[src/rtl/load_store_unit_pkg.sv]
// rtl/load_store_unit_pkg.sv - size/state encodings and alignment helper for the load/store unit
package load_store_unit_pkg;

   localparam logic [1:0] SIZE_BYTE = 2'b00;
   localparam logic [1:0] SIZE_HALF = 2'b01;
   localparam logic [1:0] SIZE_WORD = 2'b10;
   localparam logic [1:0] SIZE_RSVD = 2'b11;

   typedef enum logic [1:0] {
      ST_IDLE   = 2'd0,
      ST_ACCESS = 2'd1,
      ST_RESP   = 2'd2
   } lsu_state_t;

   // Reserved size is reported as not aligned; callers screen it out separately.
   function automatic logic is_aligned(input logic [1:0] size, input logic [1:0] addr_lo);
      logic ok;
      ok = 1'b0;
      case (size)
         SIZE_BYTE: ok = 1'b1;
         SIZE_HALF: ok = ~addr_lo[0];
         SIZE_WORD: ok = (addr_lo == 2'b00);
         default:   ok = 1'b0;
      endcase
      return ok;
   endfunction

endpackage

[src/rtl/load_store_unit_load_extend.sv]
// rtl/load_store_unit_load_extend.sv - sign/zero extension of assembled load data
module load_extend
   import load_store_unit_pkg::*;
(
   input  logic [31:0] data,
   input  logic [1:0]  size,
   input  logic        is_unsigned,
   output logic [31:0] ext_data
);

   always_comb begin
      ext_data = '0;
      case (size)
         SIZE_BYTE: ext_data = {{24{~is_unsigned & data[7]}}, data[7:0]};
         SIZE_HALF: ext_data = {{16{~is_unsigned & data[15]}}, data[15:0]};
         SIZE_WORD: ext_data = data;
         default:   ext_data = '0;
      endcase
   end

endmodule

[src/rtl/load_store_unit.sv]
// rtl/load_store_unit.sv - single-request load/store unit in front of data_memory
// Misaligned half/word accesses are split into little-endian byte beats.
module load_store_unit
   import load_store_unit_pkg::*;
#(
   parameter int ADDR_W = 32,
   parameter int DATA_W = 32
) (
   input  logic              clk,
   input  logic              rst,
   input  logic              req_valid,
   output logic              req_ready,
   input  logic              req_write,
   input  logic [1:0]        req_size,
   input  logic              req_unsigned,
   input  logic [ADDR_W-1:0] req_addr,
   input  logic [DATA_W-1:0] req_wdata,
   output logic              resp_valid,
   output logic [DATA_W-1:0] resp_rdata,
   output logic              resp_error,
   output logic              mem_write,
   output logic              mem_read,
   output logic [1:0]        mem_size,
   output logic [ADDR_W-1:0] address,
   output logic [DATA_W-1:0] write_data,
   input  logic [DATA_W-1:0] read_data
);

   lsu_state_t        state, state_nxt;
   logic              write_q, unsigned_q, split_q, error_q;
   logic [1:0]        size_q, last_q, k_q;
   logic [ADDR_W-1:0] addr_q;
   logic [DATA_W-1:0] wdata_q, rdata_q, ext_data;
   logic              accept, last_beat, req_rsvd, req_split;

   assign accept    = (state == ST_IDLE) && req_valid;
   assign last_beat = (k_q == last_q);
   assign req_rsvd  = (req_size == SIZE_RSVD);
   assign req_split = !is_aligned(req_size, req_addr[1:0]) && !req_rsvd;

   always_ff @(posedge clk or posedge rst) begin
      if (rst) begin
         state      <= ST_IDLE;
         write_q    <= 1'b0;
         unsigned_q <= 1'b0;
         split_q    <= 1'b0;
         error_q    <= 1'b0;
         size_q     <= '0;
         last_q     <= '0;
         k_q        <= '0;
         addr_q     <= '0;
         wdata_q    <= '0;
         rdata_q    <= '0;
      end else begin
         state <= state_nxt;
         if (accept) begin
            write_q    <= req_write;
            unsigned_q <= req_unsigned;
            size_q     <= req_size;
            addr_q     <= req_addr;
            wdata_q    <= req_wdata;
            error_q    <= req_rsvd;
            split_q    <= req_split;
            last_q     <= req_split ? ((req_size == SIZE_HALF) ? 2'd1 : 2'd3) : 2'd0;
            k_q        <= '0;
            rdata_q    <= '0;
         end else if (state == ST_ACCESS) begin
            k_q <= k_q + 2'd1;
            if (!write_q) begin
               // Split beats fill one byte lane each; aligned beats take the whole word.
               if (split_q) rdata_q[{k_q, 3'b000} +: 8] <= read_data[7:0];
               else         rdata_q <= read_data;
            end
         end
      end
   end

   always_comb begin
      state_nxt = state;
      case (state)
         ST_IDLE:   if (req_valid) state_nxt = req_rsvd ? ST_RESP : ST_ACCESS;
         ST_ACCESS: if (last_beat) state_nxt = ST_RESP;
         ST_RESP:   state_nxt = ST_IDLE;
         default:   state_nxt = ST_IDLE;
      endcase
   end

   load_extend u_load_extend (
      .data       (rdata_q),
      .size       (size_q),
      .is_unsigned(unsigned_q),
      .ext_data   (ext_data)
   );

   always_comb begin
      req_ready  = (state == ST_IDLE);
      mem_write  = 1'b0;
      mem_read   = 1'b0;
      mem_size   = '0;
      address    = '0;
      write_data = '0;
      resp_valid = 1'b0;
      resp_rdata = '0;
      resp_error = 1'b0;
      if (state == ST_ACCESS) begin
         mem_write = write_q;
         mem_read  = ~write_q;
         if (split_q) begin
            mem_size   = SIZE_BYTE;
            address    = addr_q + ADDR_W'(k_q);
            write_data = {{(DATA_W-8){1'b0}}, wdata_q[{k_q, 3'b000} +: 8]};
         end else begin
            mem_size   = size_q;
            address    = addr_q;
            write_data = wdata_q;
         end
      end
      if (state == ST_RESP) begin
         resp_valid = 1'b1;
         resp_error = error_q;
         resp_rdata = (write_q || error_q) ? '0 : ext_data;
      end
   end

endmodule
[config.mk]
export PLATFORM = asap7
export DESIGN_NAME = load_store_unit
export DESIGN_NICKNAME = d
export VERILOG_FILES = /design/src/rtl/load_store_unit_pkg.sv /design/src/rtl/load_store_unit_load_extend.sv /design/src/rtl/load_store_unit.sv
export SDC_FILE = /design/constraint.sdc
export NUM_CORES = 1
export LEC_CHECK = 0
export CORE_MARGIN = 0.5
export CORE_UTILIZATION = 57
export CORNER = TC
export CTS_CLUSTER_SIZE = 8
export DETAILED_ROUTE_END_ITERATION = 8
export DONT_BUFFER_PORTS = 1
export PLACE_DENSITY = 0.75
export SETUP_SLACK_MARGIN = 5.0
export SLEW_MARGIN = 20
export SYNTH_ARGS = -nofsm -noshare
export SYNTH_HDL_FRONTEND = slang
export SYNTH_SLANG_ARGS = --single-unit
[constraint.sdc]
# times in ps, capacitances in fF
create_clock -name clk -period 430 [get_ports clk]
set_clock_uncertainty 15 [all_clocks]
set_input_delay 21.5 -clock clk [delete_from_list [all_inputs] [get_ports clk]]
set_output_delay 21.5 -clock clk [all_outputs]
set_load 10 [all_outputs]
==> results.md, run 1 <==
* Outcome: finished, violations left
* Violations in the final reports: negative setup slack
* Reg-to-reg endpoint: wdata_q[5]
* Hold Fails Final Rpt at 0
* Pleak at approximately 110 nW
* Worst Path Arrival at 398 ps
* Final core occ at 82.9%
* Antenna Nets Post-Route at 0
* Clock Latency Late Sink at about 67 ps
* TritonRoute pass-1 iters at 4
* Nets@finish at approximately 1400
* Slew @ Worst Pin at 159 ps
* IR drop worst, VDD at between 5 and 6 mV
* Critical Path Sink Type: output pin
* FILL cells at approximately 660
* Register area share after synthesis at approximately 39%
* Vias at 10100
* CP required at between 300 and 400 ps
* CP Class: reg -> out
* Unique masters post-synth at 32
* TNS Setup at -8.82 ps
* Synth warn at 1
* Register bit total from synthesis at between 100 and 150
* Worst path cell trace: NOR2x2, FAx1, OR5x1, OR3x1, OR5x1, OA211x2
* Avg Cell Area, Syn at 0.136 µm²
* Initial DRC count at 269
* Final WL at 3040 µm
* Largest net degree at the start of global routing at 90
* Final Cycle Share at 101%
* FF/Latch Area at 40.6 µm²
* CTS tree: done
* Setup slack, reg-to-reg at roughly 21 ps
* Max Cap Violations at 0
* Maximum root-to-sink buffer count at 2
* First-pass GRT wire length at ~4000 µm
* Hold Path Sink: rdata_q[21]
* Most frequent cell on the critical path: OR5x1
* Die ar. at between 200 and 250 µm²
* Setup WS pre-CTS at roughly 43 ps
* RSZ-0062 raised after global routing: yes
* R2R cell count at 7
* WL per Instance at between 2 and 2.5 µm
* Power per Cell Area at ~16000 nW/µm²
* Root Buffer: BUFx4
* Startpoint types: register
* RR Startpoint: state[0]
* Gate Count Post-Synth at around 760
* Fin. max-slew vios at 0
* Num Clock Sinks at around 110
* Dpl cell area at roughly 110 µm²
* Final GP Congestion at approximately 0.61
* Gr usage total at 14.7%
* Area occupied by multi-input gates at between 50 and 60 µm²
* CTS Buf Count at 9
* Max incr delay on CP at 76 ps
* Num rows at between 40 and 50
* CTS clk-pin slew, worst paths at 36 ps
* Slowest-stage cell, CP: DFFASRHQNx1
* Area Overhead vs Synth at 41.6%
* Post-DP HPWL at roughly 1800 µm
* Via-per-instance ratio at 7.20
* Final Cell Area at 147 µm²
* Share of cells above drive strength 1 at a little under three fifths
* Mapped cell area at roughly 100 µm²
* Initial Utilization at roughly three fifths
* DIE WIDTH at approximately 15 µm
* Final Hold Slack at 1.98 ps
* Slew HR at between 50% and 60%
* DP Cell Count at around 980
* IO Pins at 206
* Fin crit period at between 400 and 500 ps
* Diode count at 0
* CP Max Fanout at 5
* GRT Residual Overflow at 0
* Final worst slack at -4.58 ps
* Setup violations, final at 7
* Port Buf Inserts at 0
* Hold Crit Depth at 5
* DRC at 0
* Chip Height at about 15 µm
* Min-delay src: read_data[21]
* Max Clk Rate at ~2300 MHz
* Hold/Removal Path Class: in -> reg
* CTS HTree Levels at 3
* Number of global-route vias before repair at between 8000 and 9000
* Pwr Total at about 2.4 mW
* Core box area at roughly 180 µm²
* Finished Layout Cells at about 1400
-- worst max-delay path: cells and delay by family (launching register included) --
| family | cells | cell delay [ps] |
|---|---|---|
| AO/OA/AOI/OAI | 1 | 60 |
| adder cells (fa/ha/maj) | 1 | 24 |
| flip-flops | 1 | 76 |
| AND/OR/NAND/NOR | 4 | 170 |
-- logic make-up after synthesis --
group | Yosys count | share of synthesized area (%)
flip-flops | 107 | 39.0
other | 1 | 0.0420
XOR/XNOR | 4 | 0.616
buffers and inverters | 125 | 6.90
AND/OR/NAND/NOR | 285 | 24.8
adder cells (fa/ha/maj) | 1 | 0.196
AO/OA/AOI/OAI | 240 | 28.5
-- per-layer routing --
metal	track usage (%)	vias to the layer above	part of all wire [%]	wire, µm
M1	-	3607	-	-
M2	31.8	5215	28	863
M3	31.3	1109	53	1620
M4	4.55	153	15	452
M5	4.30	2	3.3	100
M6	0	0	0.033	1
M7	0	-	0	0
-- area by class of cell --
type / instances / share of cell area, %
clock buffers: 11 / 0.900
clock inverters: 5 / 0.485
inverters: 70 / 2.13
multi-input cells: 530 / 38.4
flip-flops and latches: 107 / 27.5
well taps: 98 / 1.94
tie cells: 107 / 3.17
repair buffers: 473 / 25.4
-- cells in the mapped netlist --
| master | number | area share [%] |
|---|---|---|
| AND2x2 | 23 | 1.9 |
| AND3x1 | 44 | 3.7 |
| AND4x1 | 1 | 0.098 |
| AO211x2 | 1 | 0.22 |
| AO21x1 | 12 | 1.0 |
| AO31x2 | 20 | 4.5 |
| AO32x1 | 17 | 1.9 |
| AO33x2 | 1 | 0.14 |
| AOI211x1 | 3 | 0.50 |
| AOI21x1 | 3 | 0.34 |
| AOI221x1 | 1 | 0.20 |
| BUFx2 | 51 | 3.6 |
| BUFx3 | 3 | 0.25 |
| BUFx6f | 1 | 0.14 |
| DFFASRHQNx1 | 107 | 39 |
| FAx1 | 1 | 0.20 |
| INVx1 | 70 | 2.9 |
| NAND2x1 | 77 | 6.5 |
| NOR2x1 | 55 | 4.6 |
| NOR3x1 | 6 | 0.92 |
| OA211x2 | 36 | 4.0 |
| OA21x2 | 115 | 11 |
| OA31x2 | 9 | 1.9 |
| OAI21x1 | 22 | 2.5 |
| OR2x2 | 30 | 2.5 |
| OR3x1 | 22 | 1.8 |
| OR4x1 | 21 | 2.1 |
| OR4x2 | 1 | 0.11 |
| OR5x1 | 5 | 0.56 |
| TIEHIx1 | 1 | 0.042 |
| XNOR2x2 | 3 | 0.46 |
| XOR2x2 | 1 | 0.15 |
-- placed cells by master, fill, tap and decap left out, types with 2 or more instances in the layout --
cell type    count
BUFx4           10
NOR2x1          52
INVx1           66
AO21x1          12
AO31x2          20
BUFx2          402
BUFx3           43
BUFx6f          23
XNOR2x2          3
AOI21x1          3
INVx5            2
BUFx10           3
OA31x2           9
NAND2x1         77
AND3x1          44
OR3x1           20
BUFx16f          2
AND2x2          23
DFFASRHQNx1    107
INVx3            2
AOI211x1         3
OA211x2         36
NOR2x2           3
TIEHIx1        107
INVx2            3
OR5x1            5
AO32x1          17
OR3x2            2
OR2x2           30
NOR3x1           5
OR4x1           21
OA21x2         115
OAI21x1         22
-- power breakdown --
group / switching, mW / internal, mW / leakage (nW) / total, mW
Combinational: 0.935 / 0.708 / 93.8 / 1.64
Sequential: 0.145 / 0.469 / 18.9 / 0.613
Clock: 0.106 / 0.0649 / 2.32 / 0.171
Total: 1.19 / 1.24 / 115 / 2.43
-- registers in the layout (all words and copies together) (netlist names) --
| register | cells |
|---|---|
| addr_q | 32 |
| rdata_q | 32 |
| wdata_q | 32 |
| k_q | 2 |
| last_q | 2 |
| size_q | 2 |
| state | 2 |
| error_q | 1 |
| unsigned_q | 1 |
| write_q | 1 |
-- what timing repair did --
item,in CTS,in global routing
hold buffers,202,200
setup buffers,4,2
endpoints found under the setup margin,25,43
gates cloned,0,0
pin swaps,7,5
gates resized for setup,4,11
endpoints found under the hold margin,175,176
-- worst max-delay path by stage --
stage / from / end / slack, ps / depth (start not counted)
after floorplan: k_q[0] / address[21] / -10 / 10
after global placement: addr_q[0] / address[24] / 48 / 8
after detailed placement: addr_q[0] / address[24] / 43 / 8
after CTS: addr_q[0] / address[22] / -12 / 6
after global routing: k_q[0] / address[22] / -15 / 6
final: k_q[0] / address[22] / -5 / 6
Note: power is estimated with default switching activity, not from simulation.
==> run 2: changes to the inputs <==
--- a/config.mk
+++ b/config.mk
@@ -12,6 +12,7 @@
 export DETAILED_ROUTE_END_ITERATION = 8
 export DONT_BUFFER_PORTS = 1
 export PLACE_DENSITY = 0.75
+export REMOVE_ABC_BUFFERS = 1
 export SETUP_SLACK_MARGIN = 5.0
 export SLEW_MARGIN = 20
 export SYNTH_ARGS = -nofsm -noshare
==> run 2 against run 1 <==
  * The flow still finishes with violations (negative setup slack)
  * Cell area rose by 0.35%
  * Global-route usage rose by 0.24 points
  * Critical path depth did not move
  * Sequential share of layout area fell by 0.095 points
  * Sequential cell count did not move
  * Critical endpoint unchanged
  * Largest cell class unchanged
==> results.md, run 2 (synthesized netlist as in run 1, its figures left out) <==
* Setup violations, final at 7
* WL M4 at 479 µm
* CTS HTree Levels at 3
* RR Startpoint: state[1]
* Num Clock Sinks at 107
* Worst Path Arrival at just over 400 ps
* FILL cells at 625
* Hold/Removal Path Class: in -> reg
* Fin. max-slew vios at 0
* R2R cell count at 8
* Slew @ Worst Pin at approximately 170 ps
* Pleak at around 120 nW
* M2 Routed Length at 881 µm
* CTS Buf Count at 9
* CP Max Fanout at 6
* Max Clk Rate at ~2300 MHz
* Final WL at between 3000 and 4000 µm
* Maximum root-to-sink buffer count at 2
* WL per Instance at between 2 and 2.5 µm
* Initial DRC count at about 280
* Min-delay src: req_wdata[20]
* Critical Path Sink Type: output pin
* Clock Latency Late Sink at between 70 and 80 ps
* Startpoint types: register
* CTS tree: done
* M3 wire length at 1650 µm
* Setup slack, reg-to-reg at ~46 ps
* Share of cells above drive strength 1 at 56.9%
* Commonest non-fill, non-tap cell in the layout: BUFx2
* Vias at between 10000 and 15000
* First-pass GRT wire length at roughly 4100 µm
* Reg-to-reg endpoint: wdata_q[16]
* Hold Fails Final Rpt at 0
* DP Cell Count at roughly 1000
* IR drop worst, VDD at 5.39 mV
* Final GP Congestion at ~0.62
* Biggest regs: addr_q (32), rdata_q (32), wdata_q (32)
* Finished Layout Cells at about 1400
* Core box area at between 150 and 200 µm²
* Nets@finish at between 1000 and 1500
* Power per Cell Area at 16600 nW/µm²
* Final Cycle Share at 103%
* CP Class: reg -> out
* Gr usage total at about 15%
* Chip Height at ~15 µm
* CTS clk-pin slew, worst paths at ~39 ps
* Antenna Nets Post-Route at 0
* Area Overhead vs Synth at 42.1%
* RSZ-0062 raised after global routing: yes
* IO Pins at 206
* Post-DP HPWL at between 1500 and 2000 µm
* Outcome: finished, violations left
* Max Cap Violations at 0
* Most frequent cells in the layout: 411 x BUFx2, 115 x OA21x2, 107 x DFFASRHQNx1, 107 x TIEHIx1, 76 x NAND2x1
* Fin crit period at 441 ps
* DR top layer: M6
* Slew HR at between 40% and 50%
* DIE WIDTH at between 10 and 15 µm
* Number of global-route vias before repair at ~8200
* CP required at 394 ps
* TritonRoute pass-1 iters at 6
* Hold Path Sink: wdata_q[20]
* DRC at 0
* Diode count at 0
* Via-per-instance ratio at ~7.3
* Root Buffer: BUFx4
* Hold Crit Depth at 5
* Port Buf Inserts at 0
* Final worst slack at -11.4 ps
* Initial Utilization at 58.5%
* Num rows at 49
* Die ar. at between 200 and 250 µm²
* GRT Residual Overflow at 0
* Pwr Total at approximately 2.5 mW
* Largest net degree at the start of global routing at approximately 110
* Violations in the final reports: negative setup slack
run 2: per-layer routing:
layer | global-route usage [%] | up-vias
M3 | 30.8 | 1156
M4 | 4.93 | 173
M6 | 0 | 0
M7 | 0 | -
M1 | - | 3632
M2 | 33.4 | 5393
M5 | 4.18 | 4
run 2: worst max path at each step:
stage          startpoint     endpoint  slack (ps)  cells past startpoint
3_3_place_gp    addr_q[0]  address[22]          35                      6
5_1_grt         addr_q[0]  address[22]         -20                      6
4_1_cts         addr_q[0]  address[22]          -9                      6
2_1_floorplan    state[0]  rdata_q[10]        -423                      4
6_report        addr_q[0]  address[22]         -11                      6
3_5_place_dp    addr_q[0]  address[22]          32                      6
run 2: per-stage QoR:
stage          worst slack [ps]  setup TNS [ps]  utilization [%]  hold WS, ps  instance area (µm²)
6_report                  -11.4           -34.5             83.2         2.36                  148
5_1_grt                   -19.7            -204             83.2         1.21                  148
4_1_cts                   -9.47           -22.1             74.4        -42.8                  132
3_5_place_dp               31.9               0             64.3         14.9                  114
3_3_place_gp               35.0               0             64.3         14.7                  114
2_1_floorplan              -423          -38690                -         14.4                  105
run 2: critical path: stages (launching register included):
cell	delay, ps
DFFASRHQNx1	69
NOR2x1	21
FAx1	27
OR5x1	63
OR3x1	42
OR5x1	51
OA211x2	59
run 2: power by group:
part           switching [mW]  leakage [nW]  total, mW  internal (mW)
Sequential              0.142          18.9      0.611          0.469
Clock                   0.109          2.02      0.164         0.0540
Combinational           0.950          94.5       1.68          0.730
run 2: repair_timing:
| action | 4_1_cts | 5_1_grt |
|---|---|---|
| pin swaps | 13 | 6 |
| setup buffers | 9 | 1 |
| endpoints found under the hold margin | 171 | 194 |
| setup endpoints to repair | 27 | 58 |
| hold buffers | 203 | 209 |
run 2: final cells by class:
cell class	instances	area, µm²	share of cell area (%)
multi-input cells	530	56.7	38.3
flip-flops and latches	107	40.6	27.4
repair buffers	486	38.2	25.8
tie cells	107	4.68	3.16
inverters	70	3.11	2.10
well taps	98	2.86	1.93
clock buffers	10	1.09	0.739
clock inverters	5	0.758	0.512
==> run 3: changes to the inputs <==
--- a/config.mk
+++ b/config.mk
@@ -14,6 +14,7 @@
 export PLACE_DENSITY = 0.75
 export REMOVE_ABC_BUFFERS = 1
 export SETUP_SLACK_MARGIN = 5.0
+export SKIP_CTS_REPAIR_TIMING = 1
 export SLEW_MARGIN = 20
 export SYNTH_ARGS = -nofsm -noshare
 export SYNTH_HDL_FRONTEND = slang
==> run 3 against run 2 <==
  * The flow finishes with violations (negative hold slack, negative setup slack)
  * Largest cell class unchanged
  * Combinational power is 7% lower
  * Global-route usage down 1.4 points
  * Critical path depth unchanged
  * Sequential share of layout area rose by 3.0 points
  * Die area did not move
==> results.md, run 3 (synthesized netlist as in run 1, its figures left out) <==
* Pwr Total at ~2.3 mW
* Sequential power share at 26.0%
* Startpoint types: register
* Slew @ Worst Pin at between 200 and 250 ps
* Fin. max-slew vios at 0
* Sw Pwr at 1.15 mW
* Power per Cell Area at between 15000 and 20000 nW/µm²
* Setup violations, final at 26
* Gr usage total at 13.6%
* Buffer and inverter count on the worst path at 0
* Slew HR at between 30 and 40%
* Final WL at around 2600 µm
* Num rows at a little under 50
* Clk pwr share at 6.8%
* Final Hold Slack at -41.1 ps
* IR drop worst, VDD at about 4.9 mV
* Worst path cell trace: NOR2x1, FAx1, OR5x2, OR3x1, OR5x1, OA211x2
* Max Cap Violations at 0
* WL per Instance at between 2 and 2.5 µm
* Num Clock Sinks at 107
* Kind of cell adding the most delay to the critical path: simple AND/OR/NAND/NOR gates
* Biggest regs: addr_q (32), rdata_q (32), wdata_q (32)
* Commonest non-fill, non-tap cell in the layout: BUFx2
* CTS HTree Levels at 3
* Share of cells above drive strength 1 at around half
* RSZ-0062 raised after global routing: yes
* CP required at about 400 ps
* Area Overhead vs Synth at 28.1%
* Final core occ at approximately three quarters
* Number of global-route vias before repair at just over 7000
* Outcome: finished, violations left
* TNS Setup at -560 ps
* Initial DRC count at around 250
* Die ar. at ~210 µm²
* IO Pins at ~200
* Fin crit period at 469 ps
* Slowest-stage cell, CP: DFFASRHQNx1
* Worst Path Arrival at about 430 ps
* Maximum root-to-sink buffer count at 2
* CP Class: reg -> out
* Final Cycle Share at 109%
* First-pass GRT wire length at about 3600 µm
* Initial Utilization at between 50% and 60%
* Hold Fails Final Rpt at between 80 and 90
* Switch share at roughly half
* DIE WIDTH at about 15 µm
* Setup WS pre-CTS at 31.9 ps
* Root Buffer: BUFx4
* Most frequent cells in the layout: 202 x BUFx2, 115 x OA21x2, 107 x DFFASRHQNx1, 107 x TIEHIx1, 76 x NAND2x1
* Diode count at 0
* FILL cells at between 800 and 900
* Vias at just under 9000
* CTS clk-pin slew, worst paths at a little over 30 ps
* Antenna Nets Post-Route at 0
* Hold/Removal Path Class: in -> reg
* Final GP Congestion at about 0.62
* CTS tree: done
* Max Clk Rate at 2130 MHz
* Largest net degree at the start of global routing at around 110
* Port Buf Inserts at 0
* TritonRoute pass-1 iters at 5
* Core box area at between 150 and 200 µm²
* Post-DP HPWL at roughly 1700 µm
* CP Max Fanout at 6
* Pleak at slightly above 100 nW
* Critical Path Sink Type: output pin
* GRT Residual Overflow at 0
* Max incr delay on CP at ~80 ps
* CTS Buf Count at 9
* Chip Height at approximately 15 µm
* Clock Latency Late Sink at 69 ps
* DRC at 0
* Internal power at ~1.2 mW
* Logic pwr share at ~67%
* Final worst slack at -39.2 ps
* Via-per-instance ratio at about 7.4
* Violations in the final reports: negative hold slack, negative setup slack
* Nets@finish at ~1200
## run 3: cell type report
cell class	instances	area [µm²]	share of cell area, %
Clock buffer	10	1.09	0.820
Clock inverter	5	0.758	0.568
Inverter	70	3.11	2.33
Multi-Input combinational cell	530	56.7	42.5
Sequential cell	107	40.6	30.4
Tap cell	98	2.86	2.14
Tie cell	107	4.68	3.51
Timing Repair Buffer	282	23.6	17.7
## run 3: final timing paths
kind / to / depth (start not counted) / from / slack (ps)
worst min-delay path: rdata_q[16] / 2 / read_data[16] / -41
worst max-delay path: address[22] / 6 / addr_q[0] / -39
min in group asynchronous: addr_q[17] / 6 / rst / 12
max in group asynchronous: rdata_q[1] / 6 / rst / 330
worst max register to register: wdata_q[6] / 7 / state[1] / 32
worst min register to register: rdata_q[27] / 1 / rdata_q[27] / 40
## run 3: power by group through the flow
stage / Combinational (mW) / Sequential, mW / Clock (mW)
2_1_floorplan: 1.12 / 0.631 / 0
3_3_place_gp: 1.35 / 0.610 / 0
3_5_place_dp: 1.36 / 0.613 / 0
4_1_cts: 1.37 / 0.604 / 0.161
5_1_grt: 1.62 / 0.614 / 0.168
6_report: 1.57 / 0.607 / 0.159
## run 3: worst reg2reg max path: cells and delay by family (launching register included)
family	cells	stage delay [ps]
buffers and inverters	3	90
DFF	1	76
AOI/OAI and AO/OA	1	28
and+or+nand+nor	3	177
## run 3: metrics by stage
stage,area [µm²],instances
floorplan,105,814
global placement,114,976
finish,133,1209
global route,133,1209
detailed placement,114,976
CTS,116,991
## run 3: layer usage
metal  wire [µm]  up-vias  global-route usage (%)
M1             -     3224                       -
M6             0        0                       0
M2           814     4704                    31.0
M4           359      159                    5.12
M7             0        -                       0
M5           121        0                    5.15
M3          1330      861                    25.7
